$ cat config.mk
export PLATFORM = ihp-sg13g2
export DESIGN_NAME = mac_seq_ctrl_flat
export DESIGN_NICKNAME = d
export VERILOG_FILES = /design/src/rtl/mac_pkg.sv /design/src/rtl/mac_seq_ctrl_if.sv /design/src/rtl/mac_accum.sv /design/src/rtl/mac_seq_ctrl.sv /design/src/flat_wrapper.sv
export SDC_FILE = /design/constraint.sdc
export NUM_CORES = 1
export LEC_CHECK = 0
export BUFFER_PORTS_ARGS = -buffer_cell sg13g2_buf_2
export CORE_UTILIZATION = 50
export CTS_BUF_LIST = sg13g2_buf_4
export DETAILED_ROUTE_END_ITERATION = 8
export PLACE_DENSITY = 0.71
export SETUP_SLACK_MARGIN = 0.02
export SLEW_MARGIN = 20
export SYNTH_ARGS = -nofsm -noshare
export SYNTH_HDL_FRONTEND = slang
export SYNTH_SLANG_ARGS = --single-unit
export TNS_END_PERCENT = 5
$ cat constraint.sdc
create_clock -name CLK -period 10.77 [get_ports CLK]
set_input_delay 2.154 -clock CLK [delete_from_list [all_inputs] [get_ports CLK]]
set_output_delay 2.154 -clock CLK [all_outputs]
set_load 0.03 [all_outputs]
$ cat src/rtl/mac_pkg.sv
// Shared definitions for the MAC sequencer: controller states, default
// widths and the elaboration-time width check.
package mac_pkg;

    typedef enum logic [1:0] {
        IDLE = 2'd0,
        ACC  = 2'd1,
        HOLD = 2'd2
    } mac_state_e;

    localparam int DEF_LEN_DATA_IN  = 8;
    localparam int DEF_LEN_WEIGHT   = 8;
    localparam int DEF_LEN_DATA_OUT = 18;
    localparam int DEF_LEN_CNT      = 8;

    // The accumulator must hold at least one full signed product.
    function automatic bit widths_ok(input int len_data_in, input int len_weight,
                                     input int len_data_out);
        return len_data_out >= (len_data_in + len_weight);
    endfunction

endpackage

$ cat src/rtl/mac_seq_ctrl_if.sv
// Job, operand-stream and result-handshake signals of the MAC sequencer.
// The feeder/consumer side uses the master modport, the controller the slave.
interface mac_seq_ctrl_if #(
    parameter int LEN_DATA_IN  = 8,
    parameter int LEN_WEIGHT   = 8,
    parameter int LEN_DATA_OUT = 18,
    parameter int LEN_CNT      = 8
);
    logic                           START;
    logic [LEN_CNT-1:0]             VEC_LEN;
    logic                           BUSY;
    logic                           IN_VALID;
    logic                           IN_READY;
    logic signed [LEN_DATA_IN-1:0]  DATA_IN;
    logic signed [LEN_WEIGHT-1:0]   WEIGHT_INPUT;
    logic signed [LEN_DATA_OUT-1:0] RESULT;
    logic                           RESULT_VALID;
    logic                           RESULT_READY;
    logic                           OVERFLOW;

    modport master (
        output START, VEC_LEN, IN_VALID, DATA_IN, WEIGHT_INPUT, RESULT_READY,
        input  BUSY, IN_READY, RESULT, RESULT_VALID, OVERFLOW
    );

    modport slave (
        input  START, VEC_LEN, IN_VALID, DATA_IN, WEIGHT_INPUT, RESULT_READY,
        output BUSY, IN_READY, RESULT, RESULT_VALID, OVERFLOW
    );
endinterface

$ cat src/rtl/mac_accum.sv
// Gated signed multiply-accumulate: clears on clr, adds one full product per
// enabled cycle, wraps modulo 2^LEN_DATA_OUT and keeps a sticky overflow flag.
module mac_accum
    import mac_pkg::*;
#(
    parameter int LEN_DATA_IN  = DEF_LEN_DATA_IN,
    parameter int LEN_WEIGHT   = DEF_LEN_WEIGHT,
    parameter int LEN_DATA_OUT = DEF_LEN_DATA_OUT
) (
    input  logic                           clk,
    input  logic                           srst,
    input  logic                           clr,
    input  logic                           en,
    input  logic signed [LEN_DATA_IN-1:0]  data_i,
    input  logic signed [LEN_WEIGHT-1:0]   weight_i,
    output logic signed [LEN_DATA_OUT-1:0] acc_o,
    output logic                           ovf_o
);
    localparam int LEN_PROD = LEN_DATA_IN + LEN_WEIGHT;

    logic signed [LEN_PROD-1:0]     prod;
    logic signed [LEN_DATA_OUT-1:0] prod_ext;
    logic signed [LEN_DATA_OUT-1:0] acc_q, acc_d;
    logic                           ovf_q, add_ovf;

    // Full-precision product, sign-extended sum and per-add overflow detect.
    always_comb begin
        prod     = LEN_PROD'(data_i) * LEN_PROD'(weight_i);
        prod_ext = LEN_DATA_OUT'(prod);
        acc_d    = acc_q + prod_ext;
        // Two same-sign addends giving a result of the other sign overflowed.
        add_ovf  = (acc_q[LEN_DATA_OUT-1] == prod_ext[LEN_DATA_OUT-1]) &&
                   (acc_d[LEN_DATA_OUT-1] != acc_q[LEN_DATA_OUT-1]);
    end

    // Accumulator and sticky flag only move on enabled beats.
    always_ff @(posedge clk) begin
        if (srst || clr) begin
            acc_q <= '0;
            ovf_q <= 1'b0;
        end else if (en) begin
            acc_q <= acc_d;
            ovf_q <= ovf_q | add_ovf;
        end
    end

    assign acc_o = acc_q;
    assign ovf_o = ovf_q;
endmodule

$ cat src/rtl/mac_seq_ctrl.sv
// Job sequencer around the gated MAC: accepts VEC_LEN operand pairs,
// then holds the dot product on a valid/ready result handshake.
module mac_seq_ctrl
    import mac_pkg::*;
#(
    parameter int LEN_DATA_IN  = DEF_LEN_DATA_IN,
    parameter int LEN_WEIGHT   = DEF_LEN_WEIGHT,
    parameter int LEN_DATA_OUT = DEF_LEN_DATA_OUT,
    parameter int LEN_CNT      = DEF_LEN_CNT
) (
    input  logic          CLK,
    input  logic          SYNC_RST,
    mac_seq_ctrl_if.slave bus
);
    generate
        if (!widths_ok(LEN_DATA_IN, LEN_WEIGHT, LEN_DATA_OUT)) begin : g_width_err
            $error("mac_seq_ctrl: LEN_DATA_OUT must be >= LEN_DATA_IN + LEN_WEIGHT");
        end
    endgenerate

    mac_state_e         state_q;
    logic [LEN_CNT-1:0] cnt_q;
    logic [LEN_CNT-1:0] len_q;
    logic               in_ready_q;
    logic               result_valid_q;
    logic               busy_q;

    logic               beat;
    logic               last_beat;
    logic               acc_clr;

    // in_ready_q is high exactly in ACC, so a beat needs no state decode.
    assign beat      = bus.IN_VALID && in_ready_q;
    assign last_beat = beat && (cnt_q == (len_q - LEN_CNT'(1)));
    // Every accepted START (including zero-length jobs) starts from zero.
    assign acc_clr   = (state_q == IDLE) && bus.START;

    // Controller FSM with registered handshake outputs.
    always_ff @(posedge CLK) begin
        if (SYNC_RST) begin
            state_q        <= IDLE;
            cnt_q          <= '0;
            len_q          <= '0;
            in_ready_q     <= 1'b0;
            result_valid_q <= 1'b0;
            busy_q         <= 1'b0;
        end else begin
            case (state_q)
                IDLE: begin
                    if (bus.START) begin
                        cnt_q  <= '0;
                        busy_q <= 1'b1;
                        if (bus.VEC_LEN == '0) begin
                            state_q        <= HOLD;
                            result_valid_q <= 1'b1;
                        end else begin
                            len_q      <= bus.VEC_LEN;
                            state_q    <= ACC;
                            in_ready_q <= 1'b1;
                        end
                    end
                end
                ACC: begin
                    if (beat) begin
                        cnt_q <= cnt_q + LEN_CNT'(1);
                        if (last_beat) begin
                            state_q        <= HOLD;
                            in_ready_q     <= 1'b0;
                            result_valid_q <= 1'b1;
                        end
                    end
                end
                HOLD: begin
                    if (bus.RESULT_READY) begin
                        state_q        <= IDLE;
                        result_valid_q <= 1'b0;
                        busy_q         <= 1'b0;
                    end
                end
                default: begin
                    state_q        <= IDLE;
                    in_ready_q     <= 1'b0;
                    result_valid_q <= 1'b0;
                    busy_q         <= 1'b0;
                end
            endcase
        end
    end

    mac_accum #(
        .LEN_DATA_IN (LEN_DATA_IN),
        .LEN_WEIGHT  (LEN_WEIGHT),
        .LEN_DATA_OUT(LEN_DATA_OUT)
    ) u_accum (
        .clk     (CLK),
        .srst    (SYNC_RST),
        .clr     (acc_clr),
        .en      (beat),
        .data_i  (bus.DATA_IN),
        .weight_i(bus.WEIGHT_INPUT),
        .acc_o   (bus.RESULT),
        .ovf_o   (bus.OVERFLOW)
    );

    assign bus.IN_READY     = in_ready_q;
    assign bus.RESULT_VALID = result_valid_q;
    assign bus.BUSY         = busy_q;
endmodule

$ cat src/flat_wrapper.sv
// flat-port wrapper written by rule: the top's interface ports become plain ports
module mac_seq_ctrl_flat import mac_pkg::*;
#(
    parameter int LEN_DATA_IN  = DEF_LEN_DATA_IN,
    parameter int LEN_WEIGHT   = DEF_LEN_WEIGHT,
    parameter int LEN_DATA_OUT = DEF_LEN_DATA_OUT,
    parameter int LEN_CNT      = DEF_LEN_CNT
)
  (CLK, SYNC_RST, bus_START, bus_VEC_LEN, bus_IN_VALID, bus_DATA_IN, bus_WEIGHT_INPUT, bus_RESULT_READY, bus_BUSY, bus_IN_READY, bus_RESULT, bus_RESULT_VALID, bus_OVERFLOW);
  mac_seq_ctrl_if #(.LEN_DATA_IN(LEN_DATA_IN), .LEN_WEIGHT(LEN_WEIGHT), .LEN_DATA_OUT(LEN_DATA_OUT), .LEN_CNT(LEN_CNT)) bus_i ();
  input  logic CLK;
  input  logic SYNC_RST;
  input wire logic [$bits(bus_i.START)-1:0] bus_START;
  input wire logic [$bits(bus_i.VEC_LEN)-1:0] bus_VEC_LEN;
  input wire logic [$bits(bus_i.IN_VALID)-1:0] bus_IN_VALID;
  input wire logic [$bits(bus_i.DATA_IN)-1:0] bus_DATA_IN;
  input wire logic [$bits(bus_i.WEIGHT_INPUT)-1:0] bus_WEIGHT_INPUT;
  input wire logic [$bits(bus_i.RESULT_READY)-1:0] bus_RESULT_READY;
  output wire logic [$bits(bus_i.BUSY)-1:0] bus_BUSY;
  output wire logic [$bits(bus_i.IN_READY)-1:0] bus_IN_READY;
  output wire logic [$bits(bus_i.RESULT)-1:0] bus_RESULT;
  output wire logic [$bits(bus_i.RESULT_VALID)-1:0] bus_RESULT_VALID;
  output wire logic [$bits(bus_i.OVERFLOW)-1:0] bus_OVERFLOW;
  assign bus_i.START = bus_START;
  assign bus_i.VEC_LEN = bus_VEC_LEN;
  assign bus_i.IN_VALID = bus_IN_VALID;
  assign bus_i.DATA_IN = bus_DATA_IN;
  assign bus_i.WEIGHT_INPUT = bus_WEIGHT_INPUT;
  assign bus_i.RESULT_READY = bus_RESULT_READY;
  assign bus_BUSY = bus_i.BUSY;
  assign bus_IN_READY = bus_i.IN_READY;
  assign bus_RESULT = bus_i.RESULT;
  assign bus_RESULT_VALID = bus_i.RESULT_VALID;
  assign bus_OVERFLOW = bus_i.OVERFLOW;
  mac_seq_ctrl #(.LEN_DATA_IN(LEN_DATA_IN), .LEN_WEIGHT(LEN_WEIGHT), .LEN_DATA_OUT(LEN_DATA_OUT), .LEN_CNT(LEN_CNT)) u_core (.CLK(CLK), .SYNC_RST(SYNC_RST), .bus(bus_i));
endmodule
==> results of run 1 <==
==> where the power goes <==
part | switching (mW) | internal, mW
logic | 0.273 | 0.208
registers | 0.00831 | 0.217
clock network | 0.0324 | 0.0306
total | 0.313 | 0.456
==> cell families after synthesis <==
group | after synthesis | synth area share [%]
xor gates and xnor gates | 136 | 17.75
DFF | 40 | 17.62
AOI/OAI and AO/OA | 212 | 19.16
and+or+nand+nor | 438 | 33.96
muxes | 14 | 2.301
other | 1 | 0.06527
buffers and inverters | 95 | 9.138
==> placed cells by master, fill, tap and decap left out, types with 18 or more instances in the layout <==
master | Yosys | layout
a22oi_1 | 29 | 29
nand2_1 | 120 | 120
a21oi_1 | 69 | 69
nor3_1 | 21 | 21
buf_2 | 17 | 50
nand2b_1 | 24 | 24
nor2b_1 | 21 | 21
buf_1 | 27 | 51
tiehi | 1 | 40
xnor2_1 | 88 | 88
xor2_1 | 48 | 48
nand4_1 | 20 | 20
o21ai_1 | 81 | 81
and2_1 | 33 | 33
nor2_1 | 108 | 108
or2_1 | 20 | 20
nand3_1 | 22 | 22
inv_1 | 27 | 27
a221oi_1 | 18 | 18
dfrbpq_1 | 40 | 40
==> metal layers <==
layer   vias to the layer above  part of all wire, %  GRT usage [%]
Metal5                        -                    0              0
Metal4                        0                  1.9              0
Metal3                      102                   41          11.73
Metal2                     2692                   57          20.74
Metal1                     3321                    -              -
==> per-stage QoR <==
step,setup slack (ns),util [%],hold WS [ns],area (µm²),cells
final,4.732,52.37,0.2956,11490,1017
after global routing,4.310,52.37,0.3265,11490,1017
after CTS,4.745,52.37,0.2986,11490,1017
after detailed placement,4.497,51.78,0.2865,11360,1008
after global placement,4.637,51.78,0.2819,11360,1008
after floorplan,5.524,-,0.2855,11400,975
==> sequential cells by signal (all words and copies together) (netlist names) <==
register                 cells
u_core.state_q               2
u_core.len_q                 8
u_core.bus.IN_READY          1
u_core.u_accum.acc_o        18
u_core.u_accum.ovf_o         1
u_core.cnt_q                 8
u_core.bus.BUSY              1
u_core.bus.RESULT_VALID      1
==> critical path, cell delays in order <==
cell and delay [ns]:
buf_2 0.09, buf_1 0.14, buf_1 0.17, nand2_1 0.10, o21ai_1 0.26, xnor2_1 0.16
xnor2_1 0.15, xor2_1 0.15, xnor2_1 0.13, a21o_1 0.14, o21ai_1 0.08, a221oi_1 0.19
o21ai_1 0.34, a22oi_1 0.15, or4_1 0.29, o21ai_1 0.06, nand4_1 0.34, mux2_1 0.22
nand4_1 0.12, nor4_2 0.26, mux2_1 0.23, or3_1 0.13, a21oi_1 0.08
==> layout make-up <==
type / instances / area [µm²]
Multi-Input combinational cell: 800 / 8138
Tie cell: 40 / 290.3
Timing Repair Buffer: 101 / 823.7
Fill cell: 1352 / 10450
Sequential cell: 40 / 1960
Inverter: 27 / 147.0
Clock buffer: 9 / 130.6
==> final timing paths <==
check                                  end  slack [ns]  depth (start not counted)
setup / recovery  u_core.u_accum.acc_o[17]        4.73                         23
hold / removal     u_core.bus.RESULT_VALID        0.30                          2
setup reg to reg  u_core.u_accum.acc_o[17]        7.61                         20
hold reg to reg    u_core.bus.RESULT_VALID        0.30                          2
==> run summary, run 1 <==
Syn. warnings = 1
Mapped Area = 0.01112 mm²
nets@finish = 1048
GPL Wtd Cong = 0.4773
grt total ovfl = 0
# clock sinks = 40
pwr dens = 67.00 mW/mm²
first-pass GRT wire length = 33.04 mm
crit start category = input port
core box area = 0.02194 mm²
Power Total = 0.7697 mW
Crit Path Class = input port to flop
Die Span Y = 184.1 µm
antenna cell count = 0
HPWL Detailed = 15.94 mm
Initial DRC Count = 355
Clock transition at path regs = 0.04 ns
RR Startpoint = u_core.u_accum.acc_o[0]
count of pins over their slew limit = 0
Worst slew margin = 83.08%
clk buf depth = 2
Tcrit/Tclk final = 56.07%
later-pin clock latency in the skew report = 0.23 ns
CP Max Fanout = 8
root buffer cell = buf_4
Cells after Synth = 936
Final setup violation count = 0
Primary FF master, synth = dfrbpq_1
worst min-delay path class = flop to flop
routed length on Metal2 = 11.23 mm
Syn Area/Cell = 11.88 µm²
fmax = 165.6 MHz
Wirelength per Cell = 19.26 µm
Tapcells = 0
Post-synth top cells = nand2_1 (120), nor2_1 (108), xnor2_1 (88), o21ai_1 (81), a21oi_1 (69)
max-fanout violation count = 0
PortBufs = 50
die width = 184.1 µm
leak pwr = 689.7 nW
synthesized flop and latch total = 40
RSZ-0062 raised after global routing = false
Initial Util = 50.69%
Yosys top cell area share = 17.62%
die area = 0.03391 mm²
Num CTS Buffers = 9
GRT Util Overall = 7.873%
IO Pins = 51
Pre-antenna DRT Iters = 4
overall routed net length = 19.58 mm
Distinct cells, synth = 38
Hold-fix buffers, CTS = 0
register area share after synthesis = 17.62%
H-tree Lvls = 3
Tmin final = 6.038 ns
vias per cell = 6.013
TNS Setup = 0 ns
WP data required = 10.87 ns
share of cells above drive strength 1 = 6.686%
WL Metal3 = 7.972 mm
crit path DAT = 6.14 ns
setup bufs post-CTS = 0
initial antenna violation count = 0
vias in the first global route = 5840
Area contributors post-synth = dfrbpq_1 (18%), xnor2_1 (11%), nand2_1 (7.8%)
Routed Antenna Nets = 0
Worst Max-Slew Pin Slew = 0.4242 ns
max-cap violations = 0
drt drc = 0
area grow syn2layout = 3.312%
post-CTS resize count = 0
status = completed
TritonCTS clock tree = done
Final Hold Vio Count = 0
area leader, netlist = dfrbpq_1
Metal4 routed WL = 379 µm
worst hold start = u_core.bus.RESULT_VALID
Worst setup startpoint = bus_DATA_IN[3]
Std-Cell Rows = 39
Max VDD drop = 4213 µV
largest net degree at the start of global routing = 9
nature of the critical path endpoint = flop
count leader, synth = nand2_1
Setup Skew = 0.005827 ns
total number of vias = 6115
Power figures use the tool's default switching activity.
==> run 2: changes to the inputs <==
--- a/config.mk
+++ b/config.mk
@@ -5,6 +5,7 @@
 export SDC_FILE = /design/constraint.sdc
 export NUM_CORES = 1
 export LEC_CHECK = 0
+export ABC_AREA = 1
 export BUFFER_PORTS_ARGS = -buffer_cell sg13g2_buf_2
 export CORE_UTILIZATION = 50
 export CTS_BUF_LIST = sg13g2_buf_4
==> constraint.sdc (replaced) <==
create_clock -name CLK -period 5.9 [get_ports CLK]
set_input_delay 1.18 -clock CLK [delete_from_list [all_inputs] [get_ports CLK]]
set_output_delay 1.18 -clock CLK [all_outputs]
set_load 0.03 [all_outputs]
==> run 2 against run 1 <==
Register-to-register slack worse by 4.2 ns. Routed wire length shrank 18%. Die area decreased by 9.5%. Area after synthesis shrank 12%. Setup slack worse by 2.8 ns. Largest cell class unchanged.
==> run summary, run 2 <==
status = completed
Tapcells = 0 (unchanged)
max-cap violations = 0 (unchanged)
overall routed net length = 16.01 mm (-18%)
Num CTS Buffers = 9 (unchanged)
final setup margin = 1.902 ns (-2.830 ns)
Worst setup endpoint = u_core.u_accum.ovf_o
IO Pins = 51 (unchanged)
Worst Max-Slew Pin Slew = 0.2840 ns (-0.1403 ns)
Die Span Y = 175.2 µm (-4.9%)
final hold slack = 0.3099 ns (+0.01424 ns)
# clock sinks = 40 (unchanged)
clk buf depth = 2 (unchanged)
internal power = 0.8069 mW (+77%)
Tmin final = 3.998 ns
Worst slew margin = 88.68% (+5.6 points)
share of cells above drive strength 1 = 12.59% (+5.9 points)
Wirelength per Cell = 16.79 µm (-13%)
core box area = 0.01901 mm² (-13%)
leak pwr = 573.6 nW (-17%)
critical path depth in cells = 33 (+43%)
GRT Util Overall = 7.455% (-0.42 points)
fmax = 250.1 MHz
r2r endpoint = u_core.u_accum.ovf_o
Initial Util = 51.68% (+0.99 points)
Initial DRC Count = 185 (-48%)
setup bufs post-CTS = 0 (unchanged)
Reg2Reg Setup Slack = 3.39 ns (-4.22 ns)
die area = 0.03068 mm² (-9.5%)
Max VDD drop = 4759 µV (+13%)
crit path DAT = 4.10 ns (-2.04 ns)
Clk pwr share = 8.6% (+0.3 points)
worst r2r path cells = 30 (+50%)
worst min-delay path class = flop to flop
CP Max Fanout = 8 (unchanged)
Pre-antenna DRT Iters = 4 (unchanged)
max-fanout violation count = 0 (unchanged)
CP bufs+invs = 4 (+1)
Hold Path Depth = 2 (unchanged)
Std-Cell Rows = 36 (-7.7%)
later-pin clock latency in the skew report = 0.23 ns (about the same)
Syn Area/Cell = 11.41 µm² (-4.0%)
Distinct cells, synth = 35 (-7.9%)
Comb pwr share = 61.9% (-0.6 points)
Area contributors post-synth = dfrbpq_1 (20%), xnor2_1 (15%), nand2_1 (10%)
sw power = 0.5538 mW (+77%)
dpl ws = 1.648 ns (-2.849 ns)
count leader, synth = nand2_1
WP data required = 6.00 ns (-4.87 ns)
Yosys top cell area share = 19.95% (+2.3 points)
Seq pwr share = 29.5% (+0.2 points)
commonest cells after routing, fill and taps aside = nand2_1 (136), inv_1 (111), xnor2_1 (99), a21oi_1 (77), nand3_1 (69)
Cells after Synth = 861 (-8.0%)
Final Hold Vio Count = 0 (unchanged)
grt total ovfl = 0 (unchanged)
Syn. warnings = 1 (unchanged)
total number of vias = 5065 (-17%)
sw frac = 40.68% (about the same)
Power Total = 1.361 mW (+77%)
Mapped Area = 0.009823 mm² (-12%)
Post-Place Cell Area = 0.01017 mm² (-10%)
synthesized flop and latch total = 40 (unchanged)
Worst setup startpoint = bus_WEIGHT_INPUT[0]
RSZ-0062 raised after global routing = false
TNS Setup = 0 ns (unchanged)
Primary FF master, synth = dfrbpq_1
Worst path most repeated cell = nand2_1
crit start category = input port
commonest non-fill, non-tap cell in the layout = nand2_1
count of pins over their slew limit = 0 (unchanged)
Crit Path Class = input port to flop
Clock transition at path regs = 0.04 ns (about the same)
first-pass GRT wire length = 28.30 mm (-14%)
antenna cell count = 0 (unchanged)
Routed Antenna Nets = 0 (unchanged)
H-tree Lvls = 3 (unchanged)
vias per cell = 5.315 (-12%)
GPL Wtd Cong = 0.4646 (-2.7%)
die width = 175.2 µm (-4.9%)
nature of the critical path endpoint = flop
Tcrit/Tclk final = 67.77%
post-route cell area = 0.01030 mm² (-10%)
CP peak stage delay = 0.24 ns (-0.10 ns)
Largest delay share family, worst path = simple AND/OR/NAND/NOR gates
Largest register FFs = 18 (unchanged)
post-CTS resize count = 0 (unchanged)
pwr dens = 132.1 mW/mm² (+97%)
vias in the first global route = 5155 (-12%)
drt drc = 0 (unchanged)
PortBufs = 50 (unchanged)
initial antenna violation count = 0 (unchanged)
area leader, netlist = dfrbpq_1
Hold-fix buffers, CTS = 0 (unchanged)
Final setup violation count = 0 (unchanged)
root buffer cell = buf_4
HPWL Detailed = 13.75 mm (-14%)
RR Startpoint = u_core.u_accum.acc_o[0]
CP max stage cell = nand2_1
register area share after synthesis = 19.95% (+2.3 points)
largest net degree at the start of global routing = 9 (unchanged)
area grow syn2layout = 4.895%
Post-synth top cells = nand2_1 (136), inv_1 (111), xnor2_1 (99), a21oi_1 (77), nand3_1 (69)
Setup Skew = 0.006099 ns (+0.0002722 ns)
TritonCTS clock tree = done
nets@finish = 984 (-6.1%)
## run 2: cell count changes after synthesis, sizes merged, moves of 19 or more
cell / change
a22oi: -22
and2: -27
buf: -42
inv: +90
nand2: +60
nand3: +47
nand4: -19
nor2: -39
## run 2: layout make-up
class                           instances  area [µm²]
Inverter                              117       665.9
Multi-Input combinational cell        677        6659
Timing Repair Buffer                   70       598.8
Clock buffer                            9       130.6
Tie cell                               40       290.3
Fill cell                            1185        8704
Sequential cell                        40        1960
## run 2: metal layers
metal	up-vias	GRT usage (%)	routed length (µm)
Metal5	-	0	0
Metal4	0	0	326
Metal3	63	11.49	6618
Metal2	2096	19.20	9061
Metal1	2906	-	-
## run 2: how the worst min path moves through the flow
stage / slack [ns] / startpoint / endpoint
final: 0.31 / u_core.u_accum.ovf_o / u_core.u_accum.ovf_o
after global routing: 0.32 / u_core.u_accum.ovf_o / u_core.u_accum.ovf_o
after CTS: 0.31 / u_core.u_accum.ovf_o / u_core.u_accum.ovf_o
after detailed placement: 0.30 / u_core.u_accum.ovf_o / u_core.u_accum.ovf_o
after global placement: 0.29 / u_core.u_accum.ovf_o / u_core.u_accum.ovf_o
after floorplan: 0.28 / u_core.cnt_q[1] / u_core.cnt_q[1]
## run 2: worst reg2reg max path: cells and delay by family (launching register included)
| family | cells | stage delay, ns |
|---|---|---|
| AOI/OAI and AO/OA | 7 | 0.77 |
| buffers and inverters | 3 | 0.17 |
| DFF | 1 | 0.21 |
| and+or+nand+nor | 20 | 1.26 |
## run 2: cell families after synthesis
logic type	after synthesis	synth area share (%)
buffers and inverters	143	12.19
flip-flops	40	19.95
AO/OA/AOI/OAI	156	14.96
other	1	0.07388
XOR/XNOR	130	19.21
AND/OR/NAND/NOR	391	33.62
## run 2: stage by stage
stage / std cells / utilization, %
after global placement: 944 / 53.52
after detailed placement: 944 / 53.52
after global routing: 953 / 54.21
after CTS: 953 / 54.21
after floorplan: 900 / -
final: 953 / 54.21
## run 2: power by group through the flow
stage	combinational [mW]	sequential [mW]	clock [mW]
floorplan	0.737	0.413	0
global placement	0.831	0.406	0
detailed placement	0.843	0.406	0
CTS	0.847	0.402	0.121
global route	0.964	0.403	0.132
finish	0.843	0.402	0.117
==> run 3: changes to the inputs <==
--- a/config.mk
+++ b/config.mk
@@ -10,7 +10,7 @@
 export CORE_UTILIZATION = 50
 export CTS_BUF_LIST = sg13g2_buf_4
 export DETAILED_ROUTE_END_ITERATION = 8
-export PLACE_DENSITY = 0.71
+export PLACE_DENSITY = 0.74
 export SETUP_SLACK_MARGIN = 0.02
 export SLEW_MARGIN = 20
 export SYNTH_ARGS = -nofsm -noshare
==> constraint.sdc (replaced) <==
create_clock -name CLK -period 3.6 [get_ports CLK]
set_input_delay 0.72 -clock CLK [delete_from_list [all_inputs] [get_ports CLK]]
set_output_delay 0.72 -clock CLK [all_outputs]
set_load 0.03 [all_outputs]
==> run 3 against run 2 <==
Register-to-register slack worse by 2.2 ns. Combinational power is 77% higher. Utilization is 4.3 points higher. Clock-buffer cell count stayed put. Highest routed layer unchanged.
==> run summary, run 3 (synthesis gave the netlist of run 2 again) <==
# clock sinks = 40 (unchanged)
first-pass GRT wire length = 27.77 mm (-1.9%)
die width = 175.2 µm (unchanged)
Comb pwr share = 63.7% (+1.8 points)
overall routed net length = 16.95 mm (+5.9%)
Worst Max-Slew Pin Slew = 0.2540 ns (-0.02996 ns)
pwr dens = 210.7 mW/mm² (+59%)
Reg area = 0.001960 mm² (unchanged)
max-cap violations = 0 (unchanged)
WP data required = 3.70 ns (-2.30 ns)
Fillers = 1158 (-2.3%)
Final Hold Vio Count = 0 (unchanged)
Wirelength per Cell = 16.75 µm (-0.25%)
Post-Place Cell Area = 0.01031 mm² (+1.3%)
HPWL Detailed = 13.77 mm (+0.14%)
crit start category = input port
Tapcells = 0 (unchanged)
Initial DRC Count = 184 (-0.54%)
Crit Path Class = input port to flop
die area = 0.03068 mm² (unchanged)
H-tree Lvls = 3 (unchanged)
core box area = 0.01901 mm² (unchanged)
TritonCTS clock tree = done
Largest register FFs = 18 (unchanged)
CP peak stage delay = 0.19 ns (-0.05 ns)
Tcrit/Tclk final = 93.90%
RSZ-0062 raised after global routing = true
Routed Antenna Nets = 0 (unchanged)
largest net degree at the start of global routing = 9 (unchanged)
Clock transition at path regs = 0.04 ns (about the same)
post-route cell area = 0.01113 mm² (+8.0%)
total number of vias = 5287 (+4.4%)
Final Util = 58.55% (+4.3 points)
share of cells above drive strength 1 = 15.91% (+3.3 points)
commonest non-fill, non-tap cell in the layout = nand2_1
multi-input logic area = 0.006795 mm² (+2.0%)
sw power = 0.9533 mW (+72%)
CP Max Fanout = 8 (unchanged)
nets@finish = 1043 (+6.0%)
crit path DAT = 3.48 ns (-0.62 ns)
Tmin final = 3.380 ns
Power Total = 2.344 mW (+72%)
Std-Cell Rows = 36 (unchanged)
nature of the critical path endpoint = flop
initial antenna violation count = 0 (unchanged)
Final setup violation count = 0 (unchanged)
vias per cell = 5.224 (-1.7%)
area grow syn2layout = 13.30%
Hold-fix buffers, CTS = 0 (unchanged)
Num CTS Buffers = 9 (unchanged)
Max VDD drop = 4348 µV (-8.6%)
root buffer cell = buf_4
Seq pwr share = 28.1% (-1.4 points)
IO Pins = 51 (unchanged)
vias in the first global route = 5123 (-0.62%)
later-pin clock latency in the skew report = 0.22 ns (about the same)
PortBufs = 50 (unchanged)
status = completed
grt total ovfl = 0 (unchanged)
Clk pwr share = 8.2% (-0.4 points)
internal power = 1.391 mW (+72%)
worst min-delay path class = flop to flop
Worst slew margin = 89.87% (+1.2 points)
fmax = 295.8 MHz
GRT Util Overall = 7.356% (-0.10 points)
Initial Util = 51.68% (unchanged)
max-fanout violation count = 0 (unchanged)
drt drc = 0 (unchanged)
GPL Wtd Cong = 0.4658 (+0.26%)
Setup Skew = 0.006917 ns (+0.0008182 ns)
clk buf depth = 2 (unchanged)
Die Span Y = 175.2 µm (unchanged)
commonest cells after routing, fill and taps aside = nand2_1 (113), inv_1 (107), xnor2_1 (99), buf_1 (77), a21oi_1 (72)
count of pins over their slew limit = 0 (unchanged)
leak pwr = 534.0 nW (-6.9%)
sw frac = 40.66% (about the same)
Worst path most repeated cell = nand2_2
antenna cell count = 0 (unchanged)
Pre-antenna DRT Iters = 4 (unchanged)
CP max stage cell = xor2_1
run 3: worst max-delay path: cells and delay by family:
family | cells | cell delay, ns
simple gates | 25 | 1.86
compound gates | 4 | 0.42
xor+xnor | 1 | 0.19
buf+inv | 3 | 0.26
run 3: power groups by stage:
stage	sequential [mW]	combinational, mW	clock, mW
global route	0.661	1.68	0.215
CTS	0.659	1.40	0.198
finish	0.659	1.49	0.192
floorplan	0.677	1.21	0
global placement	0.666	1.37	0
detailed placement	0.667	1.39	0
run 3: path summary, 6_finish.rpt:
path | startpoint | to | slack [ns] | depth (start not counted)
max | bus_WEIGHT_INPUT[1] | u_core.u_accum.ovf_o | 0.22 | 33
min | u_core.bus.BUSY | u_core.bus.BUSY | 0.30 | 2
max reg2reg | u_core.u_accum.acc_o[0] | u_core.u_accum.ovf_o | 1.18 | 30
min reg2reg | u_core.bus.BUSY | u_core.bus.BUSY | 0.30 | 2
run 3: stage by stage:
step,setup TNS (ns),hold slack (ns),worst slack [ns],cells
after floorplan,0,0.2847,0.3171,900
after global placement,0,0.2939,0.04229,960
after detailed placement,-0.05103,0.3009,-0.03978,960
after CTS,0,0.3108,0.1794,969
after global routing,-0.07079,0.3268,-0.06132,1012
final,0,0.3012,0.2198,1012
run 3: layout make-up:
type / instances / share of cell area (%)
multi-input cells: 677 / 61.05
tie cells: 40 / 2.608
clock buffers: 9 / 1.174
repair buffers: 129 / 11.48
flip-flops and latches: 40 / 17.61
inverters: 117 / 6.081
run 3: repair_timing:
item,in CTS,in global routing
endpoints found under the setup margin,0,4
setup buffers,0,44
gates resized for setup,0,68
run 3: metal layers:
layer	GRT usage, %	up-vias	wire length (µm)
Metal1	-	3022	-
Metal2	18.80	2207	9771
Metal3	11.44	58	6953
Metal4	0	0	228
Metal5	0	-	0
